==> src/rtl/picobello_pkg.sv <==
// Shared types and defaults for the per-tile power sequencer.
package picobello_pkg;

    localparam int unsigned TileRstHoldCycles   = 8;
    localparam int unsigned TileClkSettleCycles = 4;
    localparam int unsigned TileDrainTimeout    = 1024;

    typedef enum logic [2:0] {
        TILE_OFF,
        TILE_RST_CLK,
        TILE_RELEASE,
        TILE_ON,
        TILE_DRAIN,
        TILE_RST_ASSERT
    } tile_pwr_state_e;

    // Static per-state drive of the tile and chimney.
    typedef struct packed {
        logic clk_en;
        logic rst_n;
        logic isolate;
        logic ready;
        logic tile_on;
    } tile_pwr_out_t;

    localparam tile_pwr_out_t TilePwrOutOff = '{
        clk_en: 1'b0, rst_n: 1'b0, isolate: 1'b1, ready: 1'b1, tile_on: 1'b0
    };

    function automatic int unsigned max3(input int unsigned a, input int unsigned b,
                                         input int unsigned c);
        int unsigned m;
        m = (a > b) ? a : b;
        return (m > c) ? m : c;
    endfunction

    function automatic tile_pwr_out_t tile_pwr_outputs(input tile_pwr_state_e s);
        tile_pwr_out_t o;
        o = TilePwrOutOff;
        case (s)
            TILE_RST_CLK: begin
                o.clk_en = 1'b1;
                o.ready  = 1'b0;
            end
            TILE_RELEASE, TILE_DRAIN: begin
                o.clk_en = 1'b1;
                o.rst_n  = 1'b1;
                o.ready  = 1'b0;
            end
            TILE_ON: begin
                o.clk_en  = 1'b1;
                o.rst_n   = 1'b1;
                o.isolate = 1'b0;
                o.tile_on = 1'b1;
            end
            TILE_RST_ASSERT: begin
                o.clk_en = 1'b1;
                o.ready  = 1'b0;
            end
            default: o = TilePwrOutOff;
        endcase
        return o;
    endfunction

endpackage

==> src/rtl/tile_pwr_ctrl_if.sv <==
// Command handshake plus tile/chimney control lines of one tile power sequencer.
interface tile_pwr_ctrl_if;
    logic cmd_valid_i;
    logic cmd_ready_o;
    logic cmd_on_i;
    logic tile_idle_i;
    logic isolate_o;
    logic tile_clk_en_o;
    logic tile_rst_no;
    logic on_o;
    logic done_o;
    logic err_o;

    modport master (
        output cmd_valid_i, cmd_on_i, tile_idle_i,
        input  cmd_ready_o, isolate_o, tile_clk_en_o, tile_rst_no, on_o, done_o, err_o
    );

    modport slave (
        input  cmd_valid_i, cmd_on_i, tile_idle_i,
        output cmd_ready_o, isolate_o, tile_clk_en_o, tile_rst_no, on_o, done_o, err_o
    );
endinterface

==> src/rtl/tile_pwr_ctrl.sv <==
// Per-tile clock-enable / reset sequencer with NoC drain and chimney isolation.
// Lives on the free-running clk_i, outside the tile's gated domain.
module tile_pwr_ctrl
    import picobello_pkg::*;
#(
    parameter int unsigned RstHoldCycles   = TileRstHoldCycles,
    parameter int unsigned ClkSettleCycles = TileClkSettleCycles,
    parameter int unsigned DrainTimeout    = TileDrainTimeout
) (
    input  logic           clk_i,
    input  logic           rst_ni,
    tile_pwr_ctrl_if.slave bus
);

    localparam int unsigned MaxCycles = max3(RstHoldCycles, ClkSettleCycles, DrainTimeout);
    localparam int unsigned CntW      = $clog2(MaxCycles + 1);

    tile_pwr_state_e state_q, state_d;
    logic [CntW-1:0] cnt_q, cnt_d;
    tile_pwr_out_t   out_q, out_d;
    logic            err_q, err_d;
    logic            done_q, done_d;
    logic            accept;

    assign accept = bus.cmd_valid_i & out_q.ready;

    // State, shared counter and all output flops.
    always_ff @(posedge clk_i or negedge rst_ni) begin
        if (!rst_ni) begin
            state_q <= TILE_OFF;
            cnt_q   <= '0;
            out_q   <= TilePwrOutOff;
            err_q   <= 1'b0;
            done_q  <= 1'b0;
        end else begin
            state_q <= state_d;
            cnt_q   <= cnt_d;
            out_q   <= out_d;
            err_q   <= err_d;
            done_q  <= done_d;
        end
    end

    // Next state; outputs are pre-decoded from the next state so they leave flops.
    always_comb begin
        state_d = state_q;
        cnt_d   = cnt_q;
        err_d   = err_q;
        done_d  = 1'b0;

        if (accept) begin
            err_d = 1'b0;
        end

        unique case (state_q)
            TILE_OFF: begin
                if (accept && bus.cmd_on_i) begin
                    state_d = TILE_RST_CLK;
                    cnt_d   = CntW'(RstHoldCycles - 1);
                end
            end
            TILE_RST_CLK: begin
                if (cnt_q == '0) begin
                    state_d = TILE_RELEASE;
                    cnt_d   = CntW'(ClkSettleCycles - 1);
                end else begin
                    cnt_d = cnt_q - CntW'(1);
                end
            end
            TILE_RELEASE: begin
                if (cnt_q == '0) begin
                    state_d = TILE_ON;
                    done_d  = 1'b1;
                end else begin
                    cnt_d = cnt_q - CntW'(1);
                end
            end
            TILE_ON: begin
                if (accept && !bus.cmd_on_i) begin
                    state_d = TILE_DRAIN;
                    cnt_d   = '0;
                end
            end
            TILE_DRAIN: begin
                // Idle beats a coincident timeout, so it is checked first.
                if (bus.tile_idle_i) begin
                    state_d = TILE_RST_ASSERT;
                    cnt_d   = CntW'(RstHoldCycles - 1);
                end else if ((DrainTimeout != 0) && (cnt_q == CntW'(DrainTimeout - 1))) begin
                    state_d = TILE_RST_ASSERT;
                    cnt_d   = CntW'(RstHoldCycles - 1);
                    err_d   = 1'b1;
                end else begin
                    cnt_d = cnt_q + CntW'(1);
                end
            end
            TILE_RST_ASSERT: begin
                if (cnt_q == '0) begin
                    state_d = TILE_OFF;
                    done_d  = 1'b1;
                end else begin
                    cnt_d = cnt_q - CntW'(1);
                end
            end
            default: begin
                state_d = TILE_OFF;
                cnt_d   = '0;
            end
        endcase

        out_d = tile_pwr_outputs(state_d);
    end

    assign bus.cmd_ready_o   = out_q.ready;
    assign bus.isolate_o     = out_q.isolate;
    assign bus.tile_clk_en_o = out_q.clk_en;
    assign bus.tile_rst_no   = out_q.rst_n;
    assign bus.on_o          = out_q.tile_on;
    assign bus.done_o        = done_q;
    assign bus.err_o         = err_q;

endmodule

==> src/flat_wrapper.sv <==
// flat-port wrapper written by rule: the top's interface ports become plain ports
module tile_pwr_ctrl_flat import picobello_pkg::*;
#(
    parameter int unsigned RstHoldCycles   = TileRstHoldCycles,
    parameter int unsigned ClkSettleCycles = TileClkSettleCycles,
    parameter int unsigned DrainTimeout    = TileDrainTimeout
)
  (clk_i, rst_ni, bus_cmd_valid_i, bus_cmd_on_i, bus_tile_idle_i, bus_cmd_ready_o, bus_isolate_o, bus_tile_clk_en_o, bus_tile_rst_no, bus_on_o, bus_done_o, bus_err_o);
  tile_pwr_ctrl_if bus_i ();
  input  logic clk_i;
  input  logic rst_ni;
  input wire logic [$bits(bus_i.cmd_valid_i)-1:0] bus_cmd_valid_i;
  input wire logic [$bits(bus_i.cmd_on_i)-1:0] bus_cmd_on_i;
  input wire logic [$bits(bus_i.tile_idle_i)-1:0] bus_tile_idle_i;
  output wire logic [$bits(bus_i.cmd_ready_o)-1:0] bus_cmd_ready_o;
  output wire logic [$bits(bus_i.isolate_o)-1:0] bus_isolate_o;
  output wire logic [$bits(bus_i.tile_clk_en_o)-1:0] bus_tile_clk_en_o;
  output wire logic [$bits(bus_i.tile_rst_no)-1:0] bus_tile_rst_no;
  output wire logic [$bits(bus_i.on_o)-1:0] bus_on_o;
  output wire logic [$bits(bus_i.done_o)-1:0] bus_done_o;
  output wire logic [$bits(bus_i.err_o)-1:0] bus_err_o;
  assign bus_i.cmd_valid_i = bus_cmd_valid_i;
  assign bus_i.cmd_on_i = bus_cmd_on_i;
  assign bus_i.tile_idle_i = bus_tile_idle_i;
  assign bus_cmd_ready_o = bus_i.cmd_ready_o;
  assign bus_isolate_o = bus_i.isolate_o;
  assign bus_tile_clk_en_o = bus_i.tile_clk_en_o;
  assign bus_tile_rst_no = bus_i.tile_rst_no;
  assign bus_on_o = bus_i.on_o;
  assign bus_done_o = bus_i.done_o;
  assign bus_err_o = bus_i.err_o;
  tile_pwr_ctrl #(.RstHoldCycles(RstHoldCycles), .ClkSettleCycles(ClkSettleCycles), .DrainTimeout(DrainTimeout)) u_core (.clk_i(clk_i), .rst_ni(rst_ni), .bus(bus_i));
endmodule
==> config.mk <==
export PLATFORM = ihp-sg13g2
export DESIGN_NAME = tile_pwr_ctrl_flat
export DESIGN_NICKNAME = d
export VERILOG_FILES = /design/src/rtl/picobello_pkg.sv /design/src/rtl/tile_pwr_ctrl_if.sv /design/src/rtl/tile_pwr_ctrl.sv /design/src/flat_wrapper.sv
export SDC_FILE = /design/constraint.sdc
export NUM_CORES = 1
export LEC_CHECK = 0
export BUFFER_PORTS_ARGS = -buffer_cell sg13g2_buf_2
export CAP_MARGIN = 20
export CORE_MARGIN = 25
export CORE_UTILIZATION = 37
export DETAILED_ROUTE_END_ITERATION = 16
export PLACE_DENSITY = 0.64
export SYNTH_ARGS = -nofsm -noshare
export SYNTH_HDL_FRONTEND = slang
export SYNTH_SLANG_ARGS = --single-unit
==> constraint.sdc <==
create_clock -name clk_i -period 1.3 [get_ports clk_i]
set_input_delay 0.065 -clock clk_i [delete_from_list [all_inputs] [get_ports clk_i]]
set_output_delay 0.065 -clock clk_i [all_outputs]
set_load 0.01 [all_outputs]
==> out/results.ini, run 1 <==
[status]
status = finished clean

[cells_and_area]
diodes = 0
drive_gt1_frac = 0.143
area_growth_pct = 17.7
final_nets = 241
final_util = 0.463

[cts]
root_buffer = buf_4
cts.reportedPaths.clkPinSlew_ns = 0.05
postCtsHoldBufs = 0
h-tree-depth = 2
cts_num_sinks = 21
clk_path_buf_depth = 2
clk_latency_ns = 0.20
cts_buffers = 5
cts_tree = built

[global_routing]
gr-usage-all-layers = 0.0434
grt_max_degree = 9
antenna_found_initial = 0
grt_pass1_wl_um = 8840
grt.overflow.total = 0
first_global_vias = 1547

[synth]
ys_types = 28
syn_avg_cell_area_um2 = 13.9
synth_top_area_cell = dfrbpq_1
synth_most_common_cell = o21ai_1
netlist_instances = 186
ys_top_cells_by_count = 25 x o21ai_1, 21 x dfrbpq_1, 17 x a21oi_1, 17 x nor2_1, 15 x nand2_1
synth_area_leaders = dfrbpq_1 40%, o21ai_1 8.8%, a21oi_1 6.0%
ys_seq_area_frac = 0.397
synth-main-ff-cell = dfrbpq_1
synth_seq_cells = 21
synth_top_cell_area_share = 0.397
synth_nets = 191
synth_area_mm2 = 0.00259
yosys_warnings = 1

[timing]
slew_viol_final = 0
hold_viol_final = 0
fanout_violations = 0
holdWs_ns = 0.124
period_share = 0.958
fmax_mhz = 803
fin_ws_ns = 0.0542
finClkSkew_ns = 0.00736
slew_headroom = 0.907
fin_crit_ns = 1.25
rsz0062_at_grt = true
setup_viol = 0
worst_pin_slew_ns = 0.234

[die]
dieWidth_um = 134
design.core.area_mm2 = 0.00659
num_tap_cells = 0
die_h_um = 134
fp-row-count = 21
die_area_mm2 = 0.0179
pin_count = 12
start_util = 0.393

[worst_setup_path]
r2r-start = u_core.cnt_q[2]
critPathKind = register to register
reg2reg_slack_ns = 0.05
start_kind = register
crit_path_end_kind = register
crit_required_ns = 1.37
r2r_cells = 8
path_max_fanout = 5
r2r_end = u_core.cnt_q[5]
crit_arrival_ns = 1.32

[power_and_ir_drop]
switching_share = 0.322
p_leak_nw = 231
switching_power_w = 0.000787
peakVddDrop_mv = 9.71
power_frac_comb = 0.371
p_per_area_mw_per_mm2 = 802
p_clk_frac = 0.123
power_frac_seq = 0.505
p_int_w = 0.00166

[route]
vias = 1488
firstDrtPassIters = 4
drc = 0
vias_per_cell = 6.28
ant_nets = 0
wl_per_cell_um = 22.2
drt-total-wl_um = 5260
drtIter0Drc = 125

[placed_design]
gp_congestion = 0.477
place_hpwl_um = 4100
port_buffers = 11
pre_cts_slack_ns = -0.0360

[hold_path]
min-delay-path-class = input port to async pin

[run]
maxCapViolCount = 0

## worst max path at each step
| stage | slack, ns | end | from | cells past startpoint |
|---|---|---|---|---|
| finish | 0.05 | u_core.cnt_q[5] | u_core.cnt_q[2] | 8 |
| global placement | -0.06 | u_core.cnt_q[2] | u_core.cnt_q[7] | 6 |
| detailed placement | -0.04 | u_core.cnt_q[5] | u_core.cnt_q[7] | 8 |
| floorplan | 0.0004 | u_core.cnt_q[2] | u_core.cnt_q[3] | 7 |
| CTS | 0.02 | u_core.cnt_q[5] | u_core.cnt_q[7] | 8 |
| global route | -0.04 | u_core.cnt_q[5] | u_core.cnt_q[2] | 8 |
## power groups by stage
stage / Sequential, W / Clock, W / Combinational [W]
finish: 0.00124 / 0.000302 / 0.000909
global route: 0.00125 / 0.000340 / 0.00103
CTS: 0.00123 / 0.000313 / 0.000873
detailed placement: 0.00124 / 0 / 0.000860
global placement: 0.00123 / 0 / 0.000868
floorplan: 0.00123 / 0 / 0.000614
## per-layer routing
metal / track usage / vias up / wire length [um]
Metal2: 0.106 / 671 / 2750
Metal1: - / 786 / -
Metal4: 0 / 2 / 146
Metal3: 0.0718 / 29 / 2350
Metal5: 0 / - / 20
## cell families after synthesis
kind of cell / synth area share
muxes: 0.0280
DFF: 0.397
AOI/OAI and AO/OA: 0.241
and+or+nand+nor: 0.288
buffers and inverters: 0.0462
## worst max-delay path, cell delays in order (launching register included)
cell	delay [ns]
dfrbpq_2	0.20
nor4_2	0.20
nand4_1	0.18
buf_2	0.12
a21oi_1	0.09
buf_2	0.14
o21ai_1	0.07
a21oi_1	0.08
a21oi_1	0.04
## state kept, by name (all words and copies together), names as in the netlist
name	flops
u_core.bus.cmd_ready_o	1
u_core.bus.done_o	1
u_core.bus.err_o	1
u_core.bus.isolate_o	1
u_core.bus.on_o	1
u_core.bus.tile_clk_en_o	1
u_core.bus.tile_rst_no	1
u_core.cnt_q	11
u_core.state_q	3
## stage by stage
step	total power, W	instance area (um2)	std cells	TNS (ns)
floorplan	0.00184	2590	186	0
detailed placement	0.00210	2880	224	-0.0898
finish	0.00245	3050	237	0
global placement	0.00210	2880	224	-0.0892
global route	0.00262	3050	237	-0.0650
CTS	0.00241	2980	232	0
## cells in the final DEF (no fill, tap or decap), drive strengths merged
master | synthesis | routed
buf | 8 | 56
o21ai | 25 | 25
dfrbpq | 21 | 21
nor2 | 18 | 18
a21oi | 17 | 17
nand2 | 15 | 15
inv | 9 | 12
nand3 | 11 | 11
a221oi | 8 | 8
a22oi | 7 | 7
nand2b | 7 | 7
nor2b | 7 | 7
nor3 | 6 | 6
and2 | 5 | 5
mux2 | 4 | 4
nand3b | 4 | 4
a21o | 4 | 4
or2 | 4 | 4
nor4 | 2 | 2
and3 | 2 | 2
nand4 | 1 | 1
and4 | 1 | 1
## repair_timing
item / 4_1_cts / 5_1_grt
setup buffers: 0 / 5
pin swaps: 0 / 7
resized for setup: 1 / 12
endpoints found under the setup margin: 5 / 9
## area by class of cell
| class | count | area, um2 |
|---|---|---|
| fill | 422 | 3540 |
| multi-input combinational | 148 | 1470 |
| sequential | 21 | 1030 |
| timing repair buffer | 51 | 408 |
| clock buffer | 5 | 72.6 |
| inverter | 9 | 49.0 |
| clock inverter | 3 | 16.3 |
(Power assumes the default switching activity.)
==> inputs of run 2 (changes only) <==
CORE_MARGIN = 17   (was 25)
CTS_BUF_LIST = sg13g2_buf_16   (was default)
==> out/results.ini, run 2 (synthesis results as in run 1) <==
[timing]
slew_headroom = 0.901  ; -0.00608
hold_viol_final = 0  ; unchanged
fmax_mhz = 781  ; -2.7%
slew_viol_final = 0  ; unchanged
fanout_violations = 0  ; unchanged
finClkSkew_ns = 0.00228  ; -0.00508 ns
period_share = 0.985  ; +0.0270
rsz0062_at_grt = true
fin_crit_ns = 1.28  ; +0.0350 ns
worst_pin_slew_ns = 0.249  ; +0.0152 ns
setup_viol = 0  ; unchanged

[die]
num_tap_cells = 0  ; unchanged
fp-row-count = 21  ; unchanged
die_h_um = 118  ; -12%
die_area_mm2 = 0.0138  ; -23%
start_util = 0.393  ; unchanged
design.core.area_mm2 = 0.00659  ; unchanged
pin_count = 12  ; unchanged
dieWidth_um = 118  ; -12%

[cells_and_area]
final_util = 0.495  ; +0.0328
area_growth_pct = 26.1
regArea_mm2 = 0.00104  ; +0.35%
final_nets = 246  ; +2.1%
n_fill_cell = 406  ; -3.8%
largest_register_ffs = 11  ; unchanged
top_regs = u_core.cnt_q (11), u_core.state_q (3)
multi_input_area_mm2 = 0.00146  ; -0.49%
drive_gt1_frac = 0.140  ; -0.00296
regMostFlops = u_core.cnt_q
diodes = 0  ; unchanged
layout_commonest_cell = buf_1
final_cell_mix = 38 x buf_1, 25 x o21ai_1, 17 x nor2_1, 17 x dfrbpq_1, 16 x a21oi_1

[global_routing]
gr-usage-all-layers = 0.0575  ; +0.0141
grt.overflow.total = 0  ; unchanged
antenna_found_initial = 0  ; unchanged
first_global_vias = 1528  ; -1.2%
grt_pass1_wl_um = 8880  ; +0.41%
grt_max_degree = 9  ; unchanged

[worst_setup_path]
critPathBufInv = 1  ; -1
path_max_fanout = 5  ; unchanged
slowest_delay_ns = 0.23  ; +0.03 ns
cp_cell_sequence = nor4_2 > and4_1 > a221oi_1 > and2_2 > buf_1 > a221oi_1 > nor2_1
r2r-start = u_core.cnt_q[2]
crit_arrival_ns = 1.30  ; -0.02 ns
r2r_cells = 7  ; -1
crit_path_end_kind = register
start_kind = register
r2r_end = u_core.cnt_q[6]
crit_required_ns = 1.32  ; -0.05 ns
cp_top_family = simple AND/OR/NAND/NOR gates
worst_path_max_delay_cell = and4_1
reg2reg_slack_ns = 0.02  ; -0.04 ns
crit_path_frequent_cell = a221oi_1
critPathKind = register to register

[placed_design]
gp_congestion = 0.459  ; -3.8%
port_buffers = 11  ; unchanged
place_hpwl_um = 4170  ; +1.6%

[status]
status = finished clean

[route]
drt-total-wl_um = 5570  ; +5.8%
drc = 0  ; unchanged
ant_nets = 0  ; unchanged
drtIter0Drc = 70  ; -44%
wl_per_cell_um = 23.0  ; +3.6%
vias = 1537  ; +3.3%
firstDrtPassIters = 4  ; unchanged
vias_per_cell = 6.35  ; +1.2%

[cts]
cts_buffers = 5  ; unchanged
root_buffer = buf_16
cts.reportedPaths.clkPinSlew_ns = 0.02  ; -0.03 ns
cts_tree = built
postCtsHoldBufs = 0  ; unchanged
clk_latency_ns = 0.14  ; -0.06 ns
clk_path_buf_depth = 2  ; unchanged
h-tree-depth = 2  ; unchanged
cts_num_sinks = 21  ; unchanged

[power_and_ir_drop]
p_clk_frac = 0.259  ; +0.136
power_frac_comb = 0.327  ; -0.044
power_frac_seq = 0.414  ; -0.091
power_w = 0.00302  ; +23%
switching_share = 0.293  ; -0.0284
p_leak_nw = 223  ; -3.2%
peakVddDrop_mv = 3.65  ; -62%
switching_power_w = 0.000886  ; +13%
p_per_area_mw_per_mm2 = 925  ; +15%
p_int_w = 0.00213  ; +29%

[hold_path]
min-delay-path-class = input port to async pin

[run]
maxCapViolCount = 0  ; unchanged

-- run 2: changes by cell type in the layout (fill, tap and decap cells not counted), moves of 2 or more --
cell      before  now
buf_2         17   15
buf_8          0    2
dfrbpq_1      19   17
buf_1         33   38
buf_4          6    1
buf_16         0    5
dfrbpq_2       2    4
-- run 2: how the worst max path moves through the flow --
stage                       from         endpoint  slack (ns)  depth (start not counted)
2_1_floorplan    u_core.cnt_q[3]  u_core.cnt_q[2]      0.0004                          7
3_3_place_gp     u_core.cnt_q[7]  u_core.cnt_q[5]        0.05                          7
3_5_place_dp     u_core.cnt_q[7]  u_core.cnt_q[5]       -0.01                          7
4_1_cts          u_core.cnt_q[7]  u_core.cnt_q[2]       0.002                          6
5_1_grt        u_core.state_q[1]  u_core.cnt_q[3]       -0.06                          7
6_report         u_core.cnt_q[2]  u_core.cnt_q[6]        0.02                          7
-- run 2: layout make-up --
class,count,area share
clock buffer,5,0.0694
clock inverter,3,0.00500
inverter,9,0.0150
multi-input combinational,148,0.448
sequential,21,0.317
timing repair buffer,56,0.145
-- run 2: stage by stage --
stage	hold slack, ns	cells	TNS [ns]	setup WS [ns]	instance area [um2]
global route	0.175	242	-0.244	-0.0573	3270
detailed placement	0.290	230	-0.0185	-0.0115	2940
floorplan	0.162	186	0	0.000368	2590
CTS	0.170	238	0	0.00238	3190
global placement	0.280	230	0	0.0470	2940
finish	0.170	242	0	0.0191	3270
-- run 2: what timing repair did --
item	4_1_cts	5_1_grt
resized for setup	1	12
endpoints found under the setup margin	5	11
pin swaps	0	12
setup buffers	0	4
-- run 2: layer usage --
layer   vias up  global-route usage  routed length, um  share of wire
Metal1      800                   -                  -              -
Metal2      707               0.142               2880           0.52
Metal3       30              0.0939               2560           0.46
Metal4        0                   0                129          0.023
Metal5        -                   0                  0              0
-- run 2: power by group through the flow --
stage               Sequential, W  Clock (W)  Combinational, W
detailed placement        0.00124          0          0.000911
global placement          0.00123          0          0.000910
global route              0.00127   0.000815           0.00110
CTS                       0.00123   0.000793          0.000923
floorplan                 0.00123          0          0.000614
finish                    0.00125   0.000782          0.000987
==> inputs of run 3 (changes only) <==
PLACE_DENSITY = default   (was 0.64)
==> out/results.ini, run 3 (synthesis results as in run 1) <==
[status]
status = finished clean

[worst_setup_path]
cp_cell_sequence = nor4_2 > nand4_1 > a21o_1 > and2_2 > a221oi_1 > o21ai_1
crit_path_end_kind = register
start_kind = register
path_max_fanout = 5  ; unchanged
worst_path_max_delay_cell = dfrbpq_2
crit_arrival_ns = 1.22  ; -0.08 ns
critPathKind = register to register
r2r_cells = 6  ; -1
slowest_delay_ns = 0.19  ; -0.04 ns
reg2reg_slack_ns = 0.09  ; +0.07 ns
r2r_end = u_core.cnt_q[2]
crit_required_ns = 1.31  ; about the same
r2r-start = u_core.cnt_q[2]

[power_and_ir_drop]
p_per_area_mw_per_mm2 = 913  ; -1.3%
peakVddDrop_mv = 6.62  ; +81%
p_leak_nw = 223  ; -0.29%

[cells_and_area]
final_area_mm2 = 0.00323  ; -1.2%
final_util = 0.490  ; -0.00578
area_growth_pct = 24.6
largest_register_ffs = 11  ; unchanged
regArea_mm2 = 0.00103  ; -0.17%
drive_gt1_frac = 0.159  ; +0.0185
regMostFlops = u_core.cnt_q
top_regs = u_core.cnt_q (11), u_core.state_q (3)
multi_input_area_mm2 = 0.00148  ; +0.74%
n_fill_cell = 418  ; +3.0%
final_nets = 243  ; -1.2%
final_cell_mix = 33 x buf_1, 25 x o21ai_1, 19 x buf_2
diodes = 0  ; unchanged
layout_commonest_cell = buf_1

[global_routing]
gr-usage-metal2 = 0.131  ; -0.0103
gr-usage-metal3 = 0.0844  ; -0.00955
first_global_vias = 1494  ; -2.2%
antenna_found_initial = 0  ; unchanged
grt_pass1_wl_um = 8320  ; -6.2%
grt_max_degree = 9  ; unchanged
grt_busiest_layer = Metal2
gr-usage-all-layers = 0.0525  ; -0.00496
grt.overflow.total = 0  ; unchanged
metal4_usage = 0  ; unchanged

[placed_design]
place_hpwl_um = 3970  ; -4.8%
port_buffers = 11  ; unchanged
gp_congestion = 0.447  ; -2.6%
placed_area_mm2 = 0.00291  ; -1.0%
pre_cts_slack_ns = -0.00361  ; +0.00788 ns

[run]
maxCapViolCount = 0  ; unchanged

[timing]
hold_viol_final = 0  ; unchanged
slew_viol_final = 0  ; unchanged
slew_headroom = 0.913  ; +0.0123
fin_ws_ns = 0.0860  ; +0.0669 ns
fmax_mhz = 824  ; +5.5%
fanout_violations = 0  ; unchanged
worst_pin_slew_ns = 0.218  ; -0.0307 ns
fin_crit_ns = 1.21  ; -0.0669 ns
holdWs_ns = 0.179  ; +0.00910 ns
setup_viol = 0  ; unchanged
finClkSkew_ns = 0.00104  ; -0.00124 ns
rsz0062_at_grt = true
period_share = 0.934  ; -0.0515
tns_ns = 0  ; unchanged

[die]
die_h_um = 118  ; unchanged
dieWidth_um = 118  ; unchanged
pin_count = 12  ; unchanged
num_tap_cells = 0  ; unchanged
design.core.area_mm2 = 0.00659  ; unchanged
start_util = 0.393  ; unchanged
die_area_mm2 = 0.0138  ; unchanged
fp-row-count = 21  ; unchanged

[route]
drtIter0Drc = 129  ; +84%
ant_nets = 0  ; unchanged
wl_per_cell_um = 21.6  ; -6.2%
vias_per_cell = 6.15  ; -3.2%
drc = 0  ; unchanged
vias = 1469  ; -4.4%
firstDrtPassIters = 6  ; +2
drt-total-wl_um = 5160  ; -7.4%

[hold_path]
min-delay-path-class = input port to async pin

[cts]
h-tree-depth = 2  ; unchanged
clk_path_buf_depth = 2  ; unchanged
cts_num_sinks = 21  ; unchanged
postCtsHoldBufs = 0  ; unchanged
cts_tree = built
root_buffer = buf_16
cts.reportedPaths.clkPinSlew_ns = 0.02  ; about the same
clk_latency_ns = 0.13  ; about the same
cts_buffers = 5  ; unchanged

## run 3: what timing repair did
item | CTS | global route
setup buffers | 0 | 3
pin swaps | 0 | 8
setup endpoints to repair | 4 | 10
gates resized for setup | 1 | 15
## run 3: routing by layer
layer	up-vias	wire length, um
Metal5	-	0
Metal4	0	154
Metal3	29	2330
Metal2	650	2670
Metal1	790	-
## run 3: layout make-up
class | instances | share of cell area
Multi-Input combinational cell | 148 | 0.457
Inverter | 9 | 0.0152
Timing Repair Buffer | 53 | 0.132
Clock inverter | 3 | 0.00506
Clock buffer | 5 | 0.0703
Sequential cell | 21 | 0.320
## run 3: how the worst max path moves through the flow
stage                    startpoint              end  depth (start not counted)
global route        u_core.cnt_q[2]  u_core.cnt_q[2]                          6
finish              u_core.cnt_q[2]  u_core.cnt_q[2]                          6
detailed placement  u_core.cnt_q[7]  u_core.cnt_q[7]                          7
CTS                 u_core.cnt_q[3]  u_core.cnt_q[7]                          7
floorplan           u_core.cnt_q[3]  u_core.cnt_q[2]                          7
global placement    u_core.cnt_q[7]  u_core.cnt_q[5]                          7
## run 3: through the flow
| step | total power, W | cells |
|---|---|---|
| floorplan | 0.00184 | 186 |
| CTS | 0.00292 | 236 |
| detailed placement | 0.00212 | 228 |
| finish | 0.00295 | 239 |
| global route | 0.00312 | 239 |
| global placement | 0.00213 | 228 |
## run 3: power breakdown
group | internal (W) | switching (W) | total (W)
sequential | 0.00113 | 0.000106 | 0.00123
combinational | 0.000408 | 0.000533 | 0.000940
clock | 0.000566 | 0.000208 | 0.000774
## run 3: worst max-delay path, delay by kind of cell (launching register included)
| family | cells | cell delay [ns] |
|---|---|---|
| and+or+nand+nor | 3 | 0.48 |
| DFF | 1 | 0.19 |
| AOI/OAI and AO/OA | 3 | 0.43 |
